[src/rtl/maze_path_rle_pkg.sv]
// maze_path_rle_pkg: shared definitions for the maze path run-length encoder.
// Contents: the direction codes, the maze interior bounds and goal cell, the
// FSM state encoding, the segment record, and a bounds-check helper.
`timescale 1ns/1ps
package maze_path_rle_pkg;

  // Step directions as produced by the maze solver
  localparam logic [1:0] DIR_RIGHT = 2'b00;
  localparam logic [1:0] DIR_DOWN  = 2'b01;
  localparam logic [1:0] DIR_LEFT  = 2'b10;
  localparam logic [1:0] DIR_UP    = 2'b11;

  // Walker coordinates are 5-bit; the legal interior is 1..17 on both axes
  localparam int              COORD_W   = 5;
  localparam logic [COORD_W-1:0] COORD_MIN = 5'd1;
  localparam logic [COORD_W-1:0] COORD_MAX = 5'd17;
  localparam logic [COORD_W-1:0] GOAL_X    = 5'd17;
  localparam logic [COORD_W-1:0] GOAL_Y    = 5'd17;

  localparam int LEN_W  = 5;  // run length field
  localparam int STEP_W = 9;  // path step counter, saturating
  localparam int SEG_W  = 2 + LEN_W + 1;

  typedef enum logic [1:0] {
    ST_IDLE,
    ST_RUN,
    ST_FLUSH
  } state_e;

  typedef struct packed {
    logic [1:0]       dir;
    logic [LEN_W-1:0] len;
    logic             last;
  } seg_t;

  function automatic logic in_bounds(input logic [COORD_W-1:0] c);
    return (c >= COORD_MIN) && (c <= COORD_MAX);
  endfunction

endpackage

[src/rtl/maze_seg_fifo.sv]
// maze_seg_fifo: synchronous first-word-fall-through FIFO for encoded segments.
// The head entry sits in an output register so the consumer sees registered
// data. A write while full with no simultaneous read is dropped and flagged.
// Ports:
//   clk, rst_n   clock, asynchronous active-low reset
//   wr_en        request to enqueue wr_data
//   wr_data      entry to enqueue
//   rd_en        consumer accepts the head (ignored when empty)
//   rd_data      registered head entry
//   valid        head entry present (FIFO not empty)
//   full         all DEPTH entries occupied
//   drop         this cycle's write is lost because the FIFO is full
`timescale 1ns/1ps
module maze_seg_fifo #(
  parameter int DEPTH = 8,
  parameter int WIDTH = 8
) (
  input  logic             clk,
  input  logic             rst_n,
  input  logic             wr_en,
  input  logic [WIDTH-1:0] wr_data,
  input  logic             rd_en,
  output logic [WIDTH-1:0] rd_data,
  output logic             valid,
  output logic             full,
  output logic             drop
);

  localparam int AW = $clog2(DEPTH);
  localparam int CW = AW + 1;

  logic [WIDTH-1:0] mem [DEPTH];
  logic [AW-1:0]    wr_ptr, rd_ptr, rd_ptr_inc;
  logic [CW-1:0]    count, count_next;
  logic [WIDTH-1:0] head_q, head_next;
  logic             valid_q;
  logic             empty, push, pop;

  assign empty      = (count == '0);
  assign full       = (count == CW'(DEPTH));
  assign pop        = rd_en && !empty;
  // A full FIFO still accepts a write when the head leaves in the same cycle
  assign push       = wr_en && (!full || pop);
  assign drop       = wr_en && full && !pop;
  assign rd_ptr_inc = rd_ptr + 1'b1;
  assign count_next = count + CW'(push) - CW'(pop);

  // Next value of the head register: the entry behind the popped one, or the
  // incoming write when it lands in an otherwise empty FIFO.
  always_comb begin
    // NOTE: assign every always_comb output a default first so no path leaves it unassigned (no latch).
    head_next = head_q;
    if (pop) begin
      if (count > CW'(1)) begin
        head_next = mem[rd_ptr_inc];
      end else if (push) begin
        head_next = wr_data;
      end
    end else if (empty && push) begin
      head_next = wr_data;
    end
  end

  // NOTE: storage array has no reset; validity is tracked by count, so stale contents are never observed.
  always_ff @(posedge clk) begin
    if (push) begin
      mem[wr_ptr] <= wr_data;
    end
  end

  // NOTE: sequential state uses non-blocking assignments so every register samples pre-edge values.
  always_ff @(posedge clk or negedge rst_n) begin
    if (!rst_n) begin
      wr_ptr  <= '0;
      rd_ptr  <= '0;
      count   <= '0;
      head_q  <= '0;
      valid_q <= 1'b0;
    end else begin
      if (push) wr_ptr <= wr_ptr + 1'b1;
      if (pop)  rd_ptr <= rd_ptr_inc;
      count   <= count_next;
      head_q  <= head_next;
      valid_q <= (count_next != '0);
    end
  end

  assign rd_data = head_q;
  assign valid   = valid_q;

endmodule

[src/rtl/maze_path_rle.sv]
// maze_path_rle: run-length encoder and path checker behind the maze solver.
// Each burst of in_valid cycles is one path; contiguous equal directions are
// packed into (dir, len) segments of at most MAXRUN and queued in a FIFO.
// The walker position is tracked from (1,1) to flag out-of-maze steps and a
// path that does not finish on the goal cell.
// Ports:
//   clk, rst_n    clock, asynchronous active-low reset
//   in_valid      solver step valid (one high burst = one path)
//   in            step direction: 00 right, 01 down, 10 left, 11 up
//   out_ready     consumer accepts the head segment
//   out_valid     head segment valid
//   out_dir       head segment direction
//   out_len       head segment length 1..MAXRUN
//   out_last      head segment closes its path
//   done          one-cycle pulse once a path's last segment is enqueued
//   steps         step count of the most recent path (saturates at 511)
//   err_bound     sticky: a step left the 1..17 interior
//   err_end       sticky: path finished off the goal cell
//   err_ovf       sticky: a segment was dropped on a full FIFO
`timescale 1ns/1ps
module maze_path_rle
  import maze_path_rle_pkg::*;
#(
  parameter int DEPTH  = 8,
  parameter int MAXRUN = 31
) (
  input  logic              clk,
  input  logic              rst_n,
  input  logic              in_valid,
  input  logic [1:0]        in,
  input  logic              out_ready,
  output logic              out_valid,
  output logic [1:0]        out_dir,
  output logic [LEN_W-1:0]  out_len,
  output logic              out_last,
  output logic              done,
  output logic [STEP_W-1:0] steps,
  output logic              err_bound,
  output logic              err_end,
  output logic              err_ovf
);

  localparam logic [LEN_W-1:0]  MAX_LEN  = LEN_W'(MAXRUN);
  localparam logic [STEP_W-1:0] STEP_SAT = '1;

  state_e              state_q, state_d;
  logic [COORD_W-1:0]  x_q, y_q, base_x, base_y, next_x, next_y;
  logic [1:0]          run_dir_q;
  logic [LEN_W-1:0]    run_len_q;
  logic [STEP_W-1:0]   step_cnt_q, steps_q;
  logic                done_q, err_bound_q, err_end_q, err_ovf_q;
  logic                start, extend, step_oob, close_path;
  logic                enq_valid;
  seg_t                enq_seg, head_seg;
  logic                fifo_full, fifo_drop;

  // A step outside RUN opens a new path, so it is applied from (1,1)
  assign start      = in_valid && (state_q != ST_RUN);
  assign close_path = (state_q == ST_RUN) && !in_valid;
  assign extend     = (state_q == ST_RUN) && in_valid &&
                      (in == run_dir_q) && (run_len_q != MAX_LEN);
  assign base_x     = start ? COORD_MIN : x_q;
  assign base_y     = start ? COORD_MIN : y_q;

  // Position arithmetic wraps at 5 bits; leaving 1..17 is flagged, not clamped
  always_comb begin
    next_x = base_x;
    next_y = base_y;
    unique case (in)
      DIR_RIGHT: next_x = base_x + 1'b1;
      DIR_DOWN:  next_y = base_y + 1'b1;
      DIR_LEFT:  next_x = base_x - 1'b1;
      DIR_UP:    next_y = base_y - 1'b1;
      default:   ;
    endcase
  end

  assign step_oob = !in_bounds(next_x) || !in_bounds(next_y);

  always_comb begin
    state_d   = state_q;
    enq_valid = 1'b0;
    enq_seg   = '{dir: run_dir_q, len: run_len_q, last: 1'b0};
    unique case (state_q)
      ST_IDLE, ST_FLUSH: begin
        state_d = in_valid ? ST_RUN : ST_IDLE;
      end
      ST_RUN: begin
        if (!in_valid) begin
          enq_valid    = 1'b1;
          enq_seg.last = 1'b1;
          state_d      = ST_FLUSH;
        end else if (!extend) begin
          enq_valid = 1'b1;
        end
      end
      default: state_d = ST_IDLE;
    endcase
  end

  always_ff @(posedge clk or negedge rst_n) begin
    if (!rst_n) begin
      state_q     <= ST_IDLE;
      x_q         <= COORD_MIN;
      y_q         <= COORD_MIN;
      run_dir_q   <= '0;
      run_len_q   <= '0;
      step_cnt_q  <= '0;
      steps_q     <= '0;
      done_q      <= 1'b0;
      err_bound_q <= 1'b0;
      err_end_q   <= 1'b0;
      err_ovf_q   <= 1'b0;
    end else begin
      state_q <= state_d;
      done_q  <= close_path;

      if (in_valid) begin
        x_q <= next_x;
        y_q <= next_y;
      end

      if (start) begin
        run_dir_q   <= in;
        run_len_q   <= LEN_W'(1);
        step_cnt_q  <= STEP_W'(1);
        err_bound_q <= step_oob;
        err_end_q   <= 1'b0;
        err_ovf_q   <= 1'b0;
      end else begin
        if (in_valid) begin
          if (extend) begin
            run_len_q <= run_len_q + 1'b1;
          end else begin
            run_dir_q <= in;
            run_len_q <= LEN_W'(1);
          end
          if (step_cnt_q != STEP_SAT) step_cnt_q <= step_cnt_q + 1'b1;
          if (step_oob) err_bound_q <= 1'b1;
        end
        if (fifo_drop) err_ovf_q <= 1'b1;
        if (close_path) begin
          steps_q <= step_cnt_q;
          if ((x_q != GOAL_X) || (y_q != GOAL_Y)) err_end_q <= 1'b1;
        end
      end
    end
  end

  maze_seg_fifo #(
    .DEPTH (DEPTH),
    .WIDTH (SEG_W)
  ) u_fifo (
    .clk     (clk),
    .rst_n   (rst_n),
    .wr_en   (enq_valid),
    .wr_data (enq_seg),
    .rd_en   (out_ready),
    .rd_data (head_seg),
    .valid   (out_valid),
    .full    (fifo_full),
    .drop    (fifo_drop)
  );

  assign out_dir   = head_seg.dir;
  assign out_len   = head_seg.len;
  assign out_last  = head_seg.last;
  assign done      = done_q;
  assign steps     = steps_q;
  assign err_bound = err_bound_q;
  assign err_end   = err_end_q;
  assign err_ovf   = err_ovf_q;

endmodule
[config.mk]
export PLATFORM = ihp-sg13g2
export DESIGN_NAME = maze_path_rle
export DESIGN_NICKNAME = d
export VERILOG_FILES = /design/src/rtl/maze_path_rle_pkg.sv /design/src/rtl/maze_seg_fifo.sv /design/src/rtl/maze_path_rle.sv
export SDC_FILE = /design/constraint.sdc
export NUM_CORES = 1
export LEC_CHECK = 0
export BUFFER_PORTS_ARGS = -buffer_cell sg13g2_buf_2
export CORE_AREA = 30 30 204 155
export CTS_CLUSTER_DIAMETER = 80
export DETAILED_ROUTE_END_ITERATION = 10
export DIE_AREA = 0 0 234 185
export PLACE_DENSITY = 0.86
export REMOVE_ABC_BUFFERS = 1
export SYNTH_ARGS = -nofsm -noshare
export SYNTH_HDL_FRONTEND = slang
export SYNTH_SLANG_ARGS = --single-unit
[constraint.sdc]
create_clock -name clk -period 1.4 [get_ports clk]
set_clock_uncertainty 0.15 [all_clocks]
set_input_delay 0.21 -clock clk [delete_from_list [all_inputs] [get_ports clk]]
set_output_delay 0.21 -clock clk [all_outputs]
set_load 0.02 [all_outputs]
Word level (Yosys, flattened, before mapping) --
Memories as Yosys holds them, arrays and structs flattened. Cells that the tools add are included.
Operators by class: $add $sub $neg 10, $lt $le $gt $ge 5, equality and inequality tests 15, muxes and demuxes 35, bitwise logic cells 1, reduce and logical (&&, ||, !) cells 39
Operators by type and width (count):
- $mux W8 | 4
- $mux W9 | 3
- $mux W5 | 5
- $pmux W5 S2 | 2
- $mux W1 | 16
- $add A5 B1 Y5 const B | 3
- $ne A5 B5 Y1 const B | 3
- $reduce_bool A2 Y1 | 7
- $logic_and A1 B1 Y1 | 12
- $reduce_and A2 Y1 | 6
- $ge A5 B1 Y1 const B | 2
- $le A5 B5 Y1 const B | 2
- $sub A5 B1 Y5 const B | 2
- $add A9 B1 Y9 const B | 1
- $ne A9 B9 Y1 const B | 1
- $mux W2 | 4
- $add A3 B1 Y3 const B | 2
- $eq A2 B2 Y1 const B | 3
- $logic_not A1 Y1 | 6
- $add A4 B1 Y4 | 1
- $eq A2 B1 Y1 const B | 2
- $eq A4 B4 Y1 const B | 1
- $gt A4 B1 Y1 const B | 1
- $logic_not A2 Y1 | 2
- other kinds (11) | 14
Storage, ports and cells: flip-flop bits (word level) 60, RAM bits 64, input port bits 6, memories 1
Memory list:
- u_fifo.mem | words 8, width 8, read ports 1, clocked after memory_dff 0, wr ports 1, line maze_seg_fifo.sv:32 | logic [WIDTH-1:0] mem [DEPTH];

Longest topological paths before layout --
Gate-level depths: netlist (run 1).
depth in word-level cells 12, gate-level depth with buffers 11, gate-level depth less buffers 7

By module --
Synthesis (run 1) repeated with hierarchy kept, for this count alone.
Unflattened totals: cells, all modules 581, area, all modules 11510.1 µm²
Modules (own cells, without submodules):
- maze_seg_fifo | times used 1, cells each 314, area an instance 7208.4 µm², sequential area each 4066.1 µm²
- maze_path_rle | times used 1, cells each 267, area an instance 4301.7 µm², sequential area each 2008.5 µm²

Least setup slack after synthesis (run 1) --
Ideal clock, no wire load.
path kind input -> register, start input in[0], end memory u_fifo.mem[3][2], library setup time 122 ps, data arrival time 1211 ps, path slack -83 ps, stages on the path 11, buffers on the path 4, path through buf_8 > xnor2_1 > nand3_1 > o21ai_1 > buf_4 > nand2b_1 > buf_4 > nor2_2 > nand3_1 > buf_4 > mux2_1
Between the ends: word-level cells in the longest chain between the ends 9
Ends and longest elaborated chain:
- from (decl) | line maze_path_rle.sv:30 | input logic [1:0] in,
- $eq A2 B2 Y1 | line maze_path_rle.sv:61 | (in == run_dir_q) && (run_len_q != MAX_LEN);
- $logic_and A1 B1 Y1 | line maze_path_rle.sv:60 | assign extend = (state_q == ST_RUN) && in_valid &&
- $logic_and A1 B1 Y1 | line maze_path_rle.sv:61
- $mux W1 | line maze_path_rle.sv:93 | end else if (!extend) begin
- $mux W1 | line maze_path_rle.sv:89 | if (!in_valid) begin
- $mux W1 | line maze_path_rle.sv:84 | unique case (state_q)
- $logic_and A1 B1 Y1 | line maze_seg_fifo.sv:43 | assign push = wr_en && (!full || pop);
- $mux W1 | line maze_seg_fifo.sv:66 | if (push) begin
- $mux W1 (implied by the code) | line maze_seg_fifo.sv:67 | mem[wr_ptr] <= wr_data;
- to (decl) | line maze_seg_fifo.sv:32
No other way between the ends.

Worst setup path after layout (run 1) --
start register run_dir_q[1], end memory u_fifo.mem[0][3]
Between the ends: word-level cells in the longest chain between the ends 9
Ends and longest elaborated chain:
- from (decl) | line maze_path_rle.sv:48 | logic [1:0] run_dir_q;
- from (signal assigned) | line maze_path_rle.sv:124 | run_dir_q <= in;
- from (signal assigned) | line maze_path_rle.sv:135 | run_dir_q <= in;
- $eq A2 B2 Y1 | line maze_path_rle.sv:61
- $logic_and A1 B1 Y1 | line maze_path_rle.sv:60
- $logic_and A1 B1 Y1 | line maze_path_rle.sv:61
- $mux W1 | line maze_path_rle.sv:93
- $mux W1 | line maze_path_rle.sv:89
- $mux W1 | line maze_path_rle.sv:84
- $logic_and A1 B1 Y1 | line maze_seg_fifo.sv:43
- $mux W1 | line maze_seg_fifo.sv:66
- $mux W1 (implied by the code) | line maze_seg_fifo.sv:67
No other way between the ends.

==> results of run 1 <==
[report_power, final]
part | internal [W] | switching (W)
Combinational | 0.00155 | 0.00140
Sequential | 0.00601 | 0.000406
Clock | 0.00339 | 0.00132
[layout make-up]
class	instances	share of cell area, %
timing repair buffer	181	11.70
inverter	17	0.6269
clock buffer	49	10.19
multi-input combinational	406	32.93
tie	64	3.147
sequential	124	41.25
clock inverter	4	0.1475
[cells in the mapped netlist, drive strengths merged]
master / n
and4: 2
and3: 1
inv: 17
a21o: 6
and2: 11
xnor2: 18
or2: 5
a21oi: 47
mux4: 8
tiehi: 1
nand2b: 12
or3: 2
nor4: 10
nor2: 47
nand3: 13
dfrbpq: 124
nand2: 40
nor2b: 14
or4: 2
nor3: 19
a221oi: 3
nand4: 4
xor2: 3
o21ai: 47
mux2: 83
buf: 55
a22oi: 3
nand3b: 6
[metrics by stage]
| step | TNS, ns | utilization [%] |
|---|---|---|
| 5_1_grt | -23.48 | 68.10 |
| 4_1_cts | -8.391 | 66.26 |
| 6_report | -18.68 | 68.10 |
| 2_1_floorplan | -28.49 | - |
| 3_5_place_dp | -11.77 | 58.80 |
| 3_3_place_gp | -9.682 | 58.80 |
[logic make-up after synthesis]
kind of cell    after synthesis  synth area share, %
simple gates                188                14.29
compound gates              106                8.786
buf+inv                      72                5.266
flops                       124                53.10
mux                          91                15.83
other cells                   1              0.06344
xor+xnor                     21                2.665
[what timing repair did]
item	CTS	global route
pin swaps	4	21
endpoints found under the hold margin	3	0
hold buffers	1	0
setup endpoints to repair	77	84
setup buffers	8	48
resized for setup	6	45
cloned	0	0
[state kept, by name (all words and copies together), names as in the netlist]
register and flops:
u_fifo.count 4, u_fifo.mem 64, run_len_q 5, u_fifo.valid 1, u_fifo.wr_ptr 3, u_fifo.rd_ptr 3, err_ovf 1, u_fifo.rd_data 8
done 1, step_cnt_q 9, state_q 2, err_end 1, err_bound 1, y_q 5, x_q 5, steps 9
run_dir_q 2
[worst min path at each step]
stage	start	endpoint	depth (start not counted)
2_1_floorplan	state_q[0]	state_q[0]	1
3_3_place_gp	u_fifo.rd_data[0]	u_fifo.rd_data[0]	2
3_5_place_dp	u_fifo.rd_data[1]	u_fifo.rd_data[1]	2
4_1_cts	out_ready	err_ovf	6
5_1_grt	out_ready	u_fifo.rd_ptr[0]	4
6_report	out_ready	err_ovf	6
[layer usage]
metal / global-route usage (%) / up-vias
Metal5: 0 / -
Metal4: 0.04092 / 6
Metal3: 10.93 / 260
Metal2: 16.93 / 2448
Metal1: - / 2613
[worst max-delay path, delay by kind of cell (launching register included)]
family	cells	cell delay, ns
mux	1	0.18
flops	1	0.19
buf+inv	2	0.20
simple gates	4	0.50
xor+xnor	1	0.09
compound gates	1	0.24
==> results.txt, run 1 <==
- The number of max-fanout violations in the final report came to 1.
- FP Rows: 33
* Leading cell types in the layout, fill and taps excluded: dfrbpq_1, buf_1, mux2_1
- Most frequent standard cell in the layout excluding fill and tap cells: dfrbpq_1
- For this design the static power due to leakage is 570.4 nW.
* Worst slack, placed: -0.2247 ns
- Kind of start point of the critical path: register
- The layout has 887 filler cells.
- Power spread over the standard cell area amounts to 954.0 nW/um^2.
* Area of combinational cells with multiple inputs: 4861 sq um
- Critical path launch point: run_dir_q[1]
- The worst-case IR drop observed on VDD is 21490 uV.
- The path class of the tightest hold or removal check is in2reg.
- In the final routing, the length of wire on Metal2 measures 11.84 mm.
- Compared with the post-synthesis result, the final layout area differs by 29.02%.
* Detailed-route wire length per cell: 27.55 um
- Cell chain of the critical path: xnor2_1 > nand3_1 > o21ai_1 > nand2b_2 > nor2_2 > buf_2 > nand2_2 > buf_8 > mux2_1
- R2r worst-path depth: 9
* Tmin final: 1.684 ns
* Largest area contributor in the synthesized netlist: dfrbpq_1
- At the end of routability-driven placement, the weighted congestion stood at 0.4997.
- Clock-pin slew was measured on the worst setup and hold paths at 0.03 ns.
- The synthesized netlist occupies a cell area of 11440 sq um.
- Setup violations remaining at the end of the flow were counted as 88.
* Worst Setup EP: u_fifo.mem[0][3]
- Once detail routing completed, the nets flagged for antenna violations numbered 0.
* Violated checks: max-fanout violations, negative setup slack
* Wire length of the first global-routing pass: 34.29 mm
- Entering global routing, the biggest net connects 17 pins.
- The worst setup path is of the reg2reg kind.
- Max Fanout on Critical Path: 8
* Diodes inserted: 0
* Overall fraction of global-route tracks in use: 6.813%
* Setup slack of the worst register-to-register path: -0.28 ns
* Number of antenna violations at the first check in global routing: 0
* Post-Syn Instances: 603
- After detailed placement, the total cell area comes to 12740 sq um.
* CTS tree: done
- The finished cells cover 14760 sq um.
- The worst pin sits at a relative slew slack of 90.11%.
- CTS saw 124 sinks.
- Of the cells placed in the final design, the portion with a size suffix greater than 1 is 17.99%.
- Proportion of synthesized chip area in sequential cells: 53.10%
- For the pin with the worst max-slew slack, the measured transition is 0.2480 ns.
- Timing would allow up to 593.9 MHz.
- RSZ-0062 raised after global routing: yes
- Number of DRC violations after detailed routing: 0
- Worst reg2reg startpoint: run_dir_q[1]
* Effective utilization at floorplan: 52.78%
* Core area: 21670 sq um
- The worst register-to-register path ends at u_fifo.mem[0][3].
* # nets final: 849
- Routed length on Metal4: 1.484 mm
* Height of the die: 185 um
- The top cell type by area accounts for 53.10% of the synthesized area.
- The routed layout has 5327 vias.
- By area the synthesized netlist is led by dfrbpq_1, mux2_1, a21oi_1.
- For the worst setup path, the data arrival time is 1.77 ns.
- FF/Latch Area: 6089 sq um
- Kind of end point of the critical path: register
* H-tree lvl count: 5
- Summed over all layers, the global routing overflow is 0.
- Power comes to 0.01408 W.
* Worst hold slack after final layout: 0.05133 ns
- Top layer used by detailed routing: Metal5
- The floorplan step defined a die boundary enclosing 43290 sq um.
- Detailed-route wire length: 23.28 mm
- Final max-slew violation count: 0
- In this design, the stage delay of the slowest critical-path cell is 0.24 ns.
* Clock Latency Late Sink: 0.37 ns
- Avg Vias per Cell: 6.304
- In this run the count of I/O pins placed on the die edge is 28.
* Share of the clock period used by the worst path: 120.3%
- Root Buffer: buf_8
- The design received a total of 0 well taps at floorplan.
* Status: finished, violations left
- In this run the deepest clock path goes through 3 buffers.
- Buffers inserted during clock tree synthesis total 49.
- Synth warn: 1
- Post-layout worst setup margin: -0.2838 ns
* Max stage delay cell, worst path: o21ai_1
* Netlist cell types: 32
- The die is 234 um wide.
- The detailed router finished its first iteration with 318 violations.
- For the worst setup path, the data required time is 1.49 ns.
- Half-perimeter wire length after detailed placement: 15.65 mm
- Once placement completed, the tool counted placed cells totaling 755.
* Final hold vios: 0
* Count of input and output buffers: 27
* DRT Pass-1 Iters: 4
- Averaged over all synthesized cells, the footprint is 18.97 sq um.
* Via count of the first global-routing pass: 5155
* Metal3 routed WL: 9.915 mm
* Number of max-cap violations: 0
- Once layout is complete, the cells apart from fillers number 845.
- Number of register bits inferred by synthesis: 124
Note: power is estimated with default switching activity, not from simulation.
==> run 2, diff against run 1 <==
- CORE_AREA: 30 30 204 155 -> 22 22 196 148
- DIE_AREA: 0 0 234 185 -> 0 0 218 170
- SYNTH_HIERARCHICAL: unset -> 1
==> run 2 against run 1 <==
- the run still ends with max-fanout violations, negative setup slack unresolved
- power up 1.6%
- synthesized cell count down 3.8%
- clock-buffer cell count unchanged
- largest power group unchanged
- highest routed layer is now Metal4
==> results.txt, run 2 <==
* Via count of the first global-routing pass: 5359
- CTS tree: done
- Share of the clock period used by the worst path: 113.4%
- For this run, the detailed router's first-pass iteration total came to 4.
- Global route hottest layer: Metal2
- Worst hold slack after final layout: 0.03892 ns
- Setup violations remaining at the end of the flow were counted as 79.
- Leading cell types in the layout, fill and taps excluded: dfrbpq_1, buf_1, mux2_1
- The library cell used most frequently in the layout, excluding fill and tap cells, is dfrbpq_1.
* Hold Crit Class: in2reg
* Vias post-DR: 5380
- The H-tree was split into 5 levels.
- Clock slew seen by the registers of the worst setup and hold paths: 0.02 ns
- Root Buffer: buf_8
- For this configuration, the core starts out at a cell density of 53.08%.
- The number of cells on the worst reg-to-reg path is 8.
* Final max-slew violation count: 0
* Max Fanout on Critical Path: 7
- 28 I/O pins were placed.
- Cells fill 67.91% of the core in the end.
- Height of the die: 170 um
* Worst-margin pin slew: 0.2836 ns
- FP Rows: 33
- Hold path cells: 4
- Leak Pwr: 568.9 nW
- Summed over all nets, the half-perimeter wirelength after detailed placement is 16.59 mm.
* Power density over cell area: 971.8 nW/um^2
* Tapcells: 0
* Max stage delay cell, worst path: nand4_1
* Fraction of final layout cells sized beyond drive strength 1: 17.31%
- Worst reg2reg startpoint: run_len_q[0]
- The count of nets left with antenna violations once routing finished came out at 0.
- Crit path largest cell delay: 0.21 ns
* Post-Syn Instances: 580
- Each instance of the synthesized netlist takes up on average 19.84 sq um.
* Count of clock tree sinks: 124
- STA classifies the critical path startpoint as a register.
- The final reports fail on max-fanout violations, negative setup slack.
- Worst slack, placed: -0.2805 ns
- The area growth from synthesis to layout is 27.93%.
* Final hold vios: 0
- For this run, global-route usage on Metal3 was measured as 13.80%.
* Core area: 21670 sq um
- The synthesized netlist occupies a cell area of 11510 sq um.
- For this run, the top clock speed supported by timing is 629.8 MHz.
- Critical path data required time: 1.50 ns
* # nets final: 836
* Register containing the most flip-flops in the final layout: u_fifo/mem
- Wire length of the first global-routing pass: 37.17 mm
* Worst-case vdd ir drop: 8283 uV
- Routability-driven placement finished with a final weighted congestion of 0.4915.
- Bufs and invs on worst path: 1
- Number of DRC violations after detailed routing: 0
- Most frequent cell on the critical path: and2_2
- Once layout is complete, the cells apart from fillers number 832.
- Entering global routing, the biggest net connects 17 pins.
- Clock tree synthesis inserted a total of 49 buffers.
- The run finished, with violations left.
- Metal4 GRT Util: 0.2444%
- The tool flagged a number of max-cap violations equal to 0.
- Max-fanout violation count: 1
- The worst hold path begins at out_ready.
- Die Outline Area: 37060 sq um
* Avg Vias per Cell: 6.466
* Overall fraction of global-route tracks in use: 8.768%
- Accumulated negative setup slack: -10.71 ns
- The routed design has 24.08 mm of wire.
* Kind of cell with the highest combined delay on the critical path: simple AND/OR/NAND/NOR gates
- The count of buffers added on input and output ports is 27.
* Final global-route overflow total: 0
- Post-layout worst setup margin: -0.1878 ns
- Headroom to the max-slew limit came out at 88.69%.
* R2R Path End: u_fifo/mem[7][2]
- The register with the most flip-flops in the layout has 64 of them.
- Data arrival time of the worst path: 1.68 ns
- Tmin final: 1.588 ns
* Number of antenna violations at the first check in global routing: 0
- Setup slack of the worst register-to-register path: -0.19 ns
- The number of placed instances, taps included, is 768.
- Die X: 218 um
* Clock Latency Late Sink: 0.37 ns
- Kind of end point of the critical path: register
* GR Layer Usage Metal2: 22.08%
- Critical Setup Path Class: reg2reg
* Synth warn: 4
* RSZ-0062 raised after global routing: yes
- Dividing the detail-routed wire length by the instance count gives 28.94 um.
- Worst hold path endpoint: u_fifo/valid
* Number of filler instances in the final layout: 894
* Cell chain of the critical path: and3_1 > and2_2 > a21oi_2 > nor2_2 > and2_2 > nand4_1 > buf_8 > mux2_1
* Maximum number of buffers from clock root to sink: 3
- Diodes inserted: 0
- For this block, the initial DRC count from the detailed router was 409.
run 2: repair_timing:
item | CTS | global route
pin swaps | 8 | 7
gates cloned | 0 | 0
resized for setup | 10 | 17
setup buffers | 7 | 5
hold endpoints to repair | 5 | 0
endpoints found under the setup margin | 82 | 89
hold buffers | 1 | 0
run 2: per-layer routing:
layer / wire length, um / up-vias
Metal5: 0 / -
Metal4: 1138 / 0
Metal3: 10680 / 253
Metal2: 12260 / 2508
Metal1: - / 2619
run 2: worst max path at each step:
| stage | start | end | slack (ns) | cells after the start |
|---|---|---|---|---|
| 2_1_floorplan | run_len_q[0] | u_fifo/mem[6][0] | -0.57 | 7 |
| 3_3_place_gp | in[1] | err_bound | -0.25 | 9 |
| 3_5_place_dp | run_len_q[2] | u_fifo/count[3] | -0.28 | 10 |
| 4_1_cts | state_q[0] | u_fifo/rd_data[3] | -0.13 | 9 |
| 5_1_grt | run_dir_q[1] | u_fifo/rd_data[3] | -0.26 | 9 |
| 6_report | run_len_q[0] | u_fifo/mem[7][2] | -0.19 | 8 |
run 2: final cells by class:
cell class	count	area, sq um	area share [%]
flip-flops and latches	124	6080	41.31
multi-input cells	396	4893	33.25
repair buffers	173	1633	11.09
clock buffers	49	1504	10.22
tie cells	64	464.5	3.156
inverters	22	121.6	0.8259
clock inverters	4	21.77	0.1479
run 2: report_power, final:
| group | switching (W) | internal, W |
|---|---|---|
| combinational | 0.00149 | 0.00161 |
| clock | 0.00136 | 0.00339 |
| sequential | 0.000450 | 0.00601 |
run 2: tightest hold or removal path, delay by kind of cell:
kind / cells / cell delay (ns)
buffers and inverters: 2 / 0.15
AO/OA/AOI/OAI: 2 / 0.14
run 2: through the flow:
stage                     power, W  cell area (sq um)
final                      0.01430              14720
after detailed placement  0.009408              13000
after CTS                  0.01425              14620
after global routing       0.01477              14720
after global placement    0.009266              13000
after floorplan           0.008248              11490
==> run 3, diff against run 2 <==
- CORE_AREA: 22 22 196 148 -> 22 22 196 147
- DIE_AREA: 0 0 218 170 -> 0 0 218 169
- SYNTH_HIERARCHICAL: 1 -> unset
==> run 3 against run 2 <==
- the flow still finishes with violations (max-fanout violations, negative setup slack)
- non-clock buffer count increased by 4
- die area decreased by 0.59%
- clock power about the same
- power decreased by 0.57%
- sequential power about the same
- final cell count increased by 1.1%
- setup slack got worse by 0.052 ns
- combinational power decreased by 3%
- highest routed layer is now Metal5
==> results.txt, run 3 (same netlist as run 1, synthesis figures left out) <==
- The run finished, with violations left.
- The checks that failed: max-fanout violations, negative setup slack.
* Height of the die: 169 um
- The min-delay analysis places its worst path in the category in2reg.
- Clock tree synthesis inserted a total of 49 buffers.
* Effective utilization at floorplan: 54.43%
* Area of combinational cells with multiple inputs: 4861 sq um
* RSZ-0062 raised after global routing: yes
- In the final routing, the length of wire on Metal2 measures 12.82 mm.
- Via count of the first global-routing pass: 5468
- For the worst setup path, the data arrival time is 1.73 ns.
* Critical Setup Path Class: reg2reg
- Number of max-cap violations: 0
* Register containing the most flip-flops in the final layout: u_fifo.mem
* # nets final: 845
- Clock Latency Late Sink: 0.37 ns
- Post-Layout Cell Count: 841
- Share of the clock period used by the worst path: 117.2%
* Maximum number of pins on one net before global-route repair: 17
- In the global route stage, overall resource usage came out at 9.158%.
- Number of setup violations in the final report: 79
* FP Rows: 32
- The initial antenna violation count was 0.
- Measured against its own limit, the worst slew margin works out to 89.83%.
- Summed over all nets, the switching power comes to 0.003279 W.
- Die Outline Area: 36840 sq um
* Placed cell area: 12760 sq um
- Proportion of power drawn by flip-flops and latches: 45.3%
* Worst slack, placed: -0.2620 ns
* Count of clock tree sinks: 124
- Flip-flop count of the largest register, all copies and words added: 64
- Compared with the post-synthesis result, the final layout area differs by 28.87%.
- Routed Antenna Nets: 0
* Worst-case vdd ir drop: 6657 uV
* Metal3 routed WL: 10.80 mm
- Tmin final: 1.640 ns
* Worst-margin pin slew: 0.2550 ns
- Leading cell types in the layout, fill and taps excluded: dfrbpq_1, buf_1, mux2_1
- In this run the clock root is driven by a buf_8.
- Tapcells: 0
- Detailed placement finished with a half-perimeter wire length of 16.73 mm.
- For this run, design rule violations remaining after detail routing come to 0.
- The share of total power dissipated in combinational logic is 21.1%.
* CTS tree: done
* Number of filler instances in the final layout: 828
- Wire length of the first global-routing pass: 38.69 mm
- Die X: 218 um
- Detailed-route wire length per cell: 30.51 um
- Post-layout worst setup margin: -0.2402 ns
- Leak Pwr: 530.4 nW
* Diodes inserted: 0
- Top-level I/O count: 28
* Global placer's final weighted congestion: 0.5052
- FF/Latch Area: 6089 sq um
- In this run the tool buffered the top-level ports with 27 buffer cells.
- Max Clock Freq: 609.7 MHz
* Internal power consumption: 0.01094 W
* Max Fanout on Critical Path: 7
* Power density over cell area: 964.7 nW/um^2
* Core area: 21020 sq um
- Maximum number of buffers from clock root to sink: 3
* Critical path data required time: 1.49 ns
* Detailed-route wire length: 25.66 mm
- Avg Vias per Cell: 6.521
* Switching power as a share of total power: 23.06%
- The final count of hold timing violations was 0.
* Final global-route overflow total: 0
* Finished Cell Area: 14740 sq um
- Final max-slew violation count: 0
- The first detailed-routing pass ran for 5 iterations.
- The worst setup path is captured at a register.
* Most frequent standard cell in the layout excluding fill and tap cells: dfrbpq_1
- Placed cells: 765
* Clock network power share: 33.6%
- Max-fanout violation count: 1
* Kind of start point of the critical path: register
* Fraction of final layout cells sized beyond drive strength 1: 18.07%
* H-tree lvl count: 5
* Routed length on Metal4: 1.981 mm
- The highest metal layer carrying signal wires in the routed design is Metal5.
* Vias post-DR: 5484
- PnR Total Power: 0.01422 W
- Starting DRT DRC Count: 450
- Clock slew seen by the registers of the worst setup and hold paths: 0.02 ns
## run 3: cell types whose count changed in the layout (fill, tap and decap cells not counted), moves of 6 or more
cell	delta
a22oi_1	-10
a21oi_1	+19
a221oi_1	-7
nand2_1	+7
nand2_2	+6
nor3_1	+6
buf_4	+7
mux2_2	-8
mux2_1	+6
nand2b_1	-8
## run 3: timing repair
item	CTS	global route
pin swaps	12	17
hold endpoints to repair	3	0
hold buffers	1	0
endpoints found under the setup margin	79	92
gates resized for setup	27	32
setup buffers	19	8
## run 3: layer usage
layer / global-route usage (%) / vias up
Metal1: - / 2608
Metal2: 23.24 / 2526
Metal3: 14.03 / 342
Metal4: 0.5478 / 8
Metal5: 0 / -
## run 3: final timing paths
check / startpoint / to / slack (ns) / cells after the start
worst max-delay path: run_len_q[2] / u_fifo.mem[4][1] / -0.24 / 9
worst min-delay path: out_ready / err_ovf / 0.05 / 6
worst max register to register: run_len_q[2] / u_fifo.mem[4][1] / -0.24 / 9
worst min register to register: u_fifo.rd_data[4] / u_fifo.rd_data[4] / 0.15 / 2
max in group asynchronous: rst_n / u_fifo.count[0] / 0.48 / 4
min in group asynchronous: rst_n / y_q[2] / 0.31 / 2
## run 3: worst max-delay path, cell delays in order, from the launching register on
cell and delay, ns:
dfrbpq_2 0.20, and4_1 0.20, and2_2 0.13, o21ai_1 0.10, nand2b_2 0.16, buf_1 0.09
nor2_2 0.11, nand2_2 0.11, buf_8 0.12, mux2_1 0.14
## run 3: cell type report
cell class | instances | area share [%]
inverters | 17 | 0.6277
clock inverters | 4 | 0.1477
tie cells | 64 | 3.151
flip-flops and latches | 124 | 41.30
multi-input cells | 406 | 32.97
clock buffers | 49 | 10.20
repair buffers | 177 | 11.59
## run 3: power groups by stage
stage | registers (W) | clock network (W) | logic [W]
3_3_place_gp | 0.00639 | 0 | 0.00261
6_report | 0.00644 | 0.00477 | 0.00301
2_1_floorplan | 0.00654 | 0 | 0.00160
4_1_cts | 0.00642 | 0.00476 | 0.00287
5_1_grt | 0.00650 | 0.00497 | 0.00322
3_5_place_dp | 0.00644 | 0 | 0.00273
## run 3: through the flow
stage               TNS [ns]  hold WS (ns)  utilization (%)
global placement      -12.66        0.1248            60.71
CTS                   -12.09       0.01369            69.16
global route          -18.15       0.04665            70.14
finish                -13.73       0.04528            70.14
floorplan             -28.49        0.1130                -
detailed placement    -15.84        0.1354            60.71
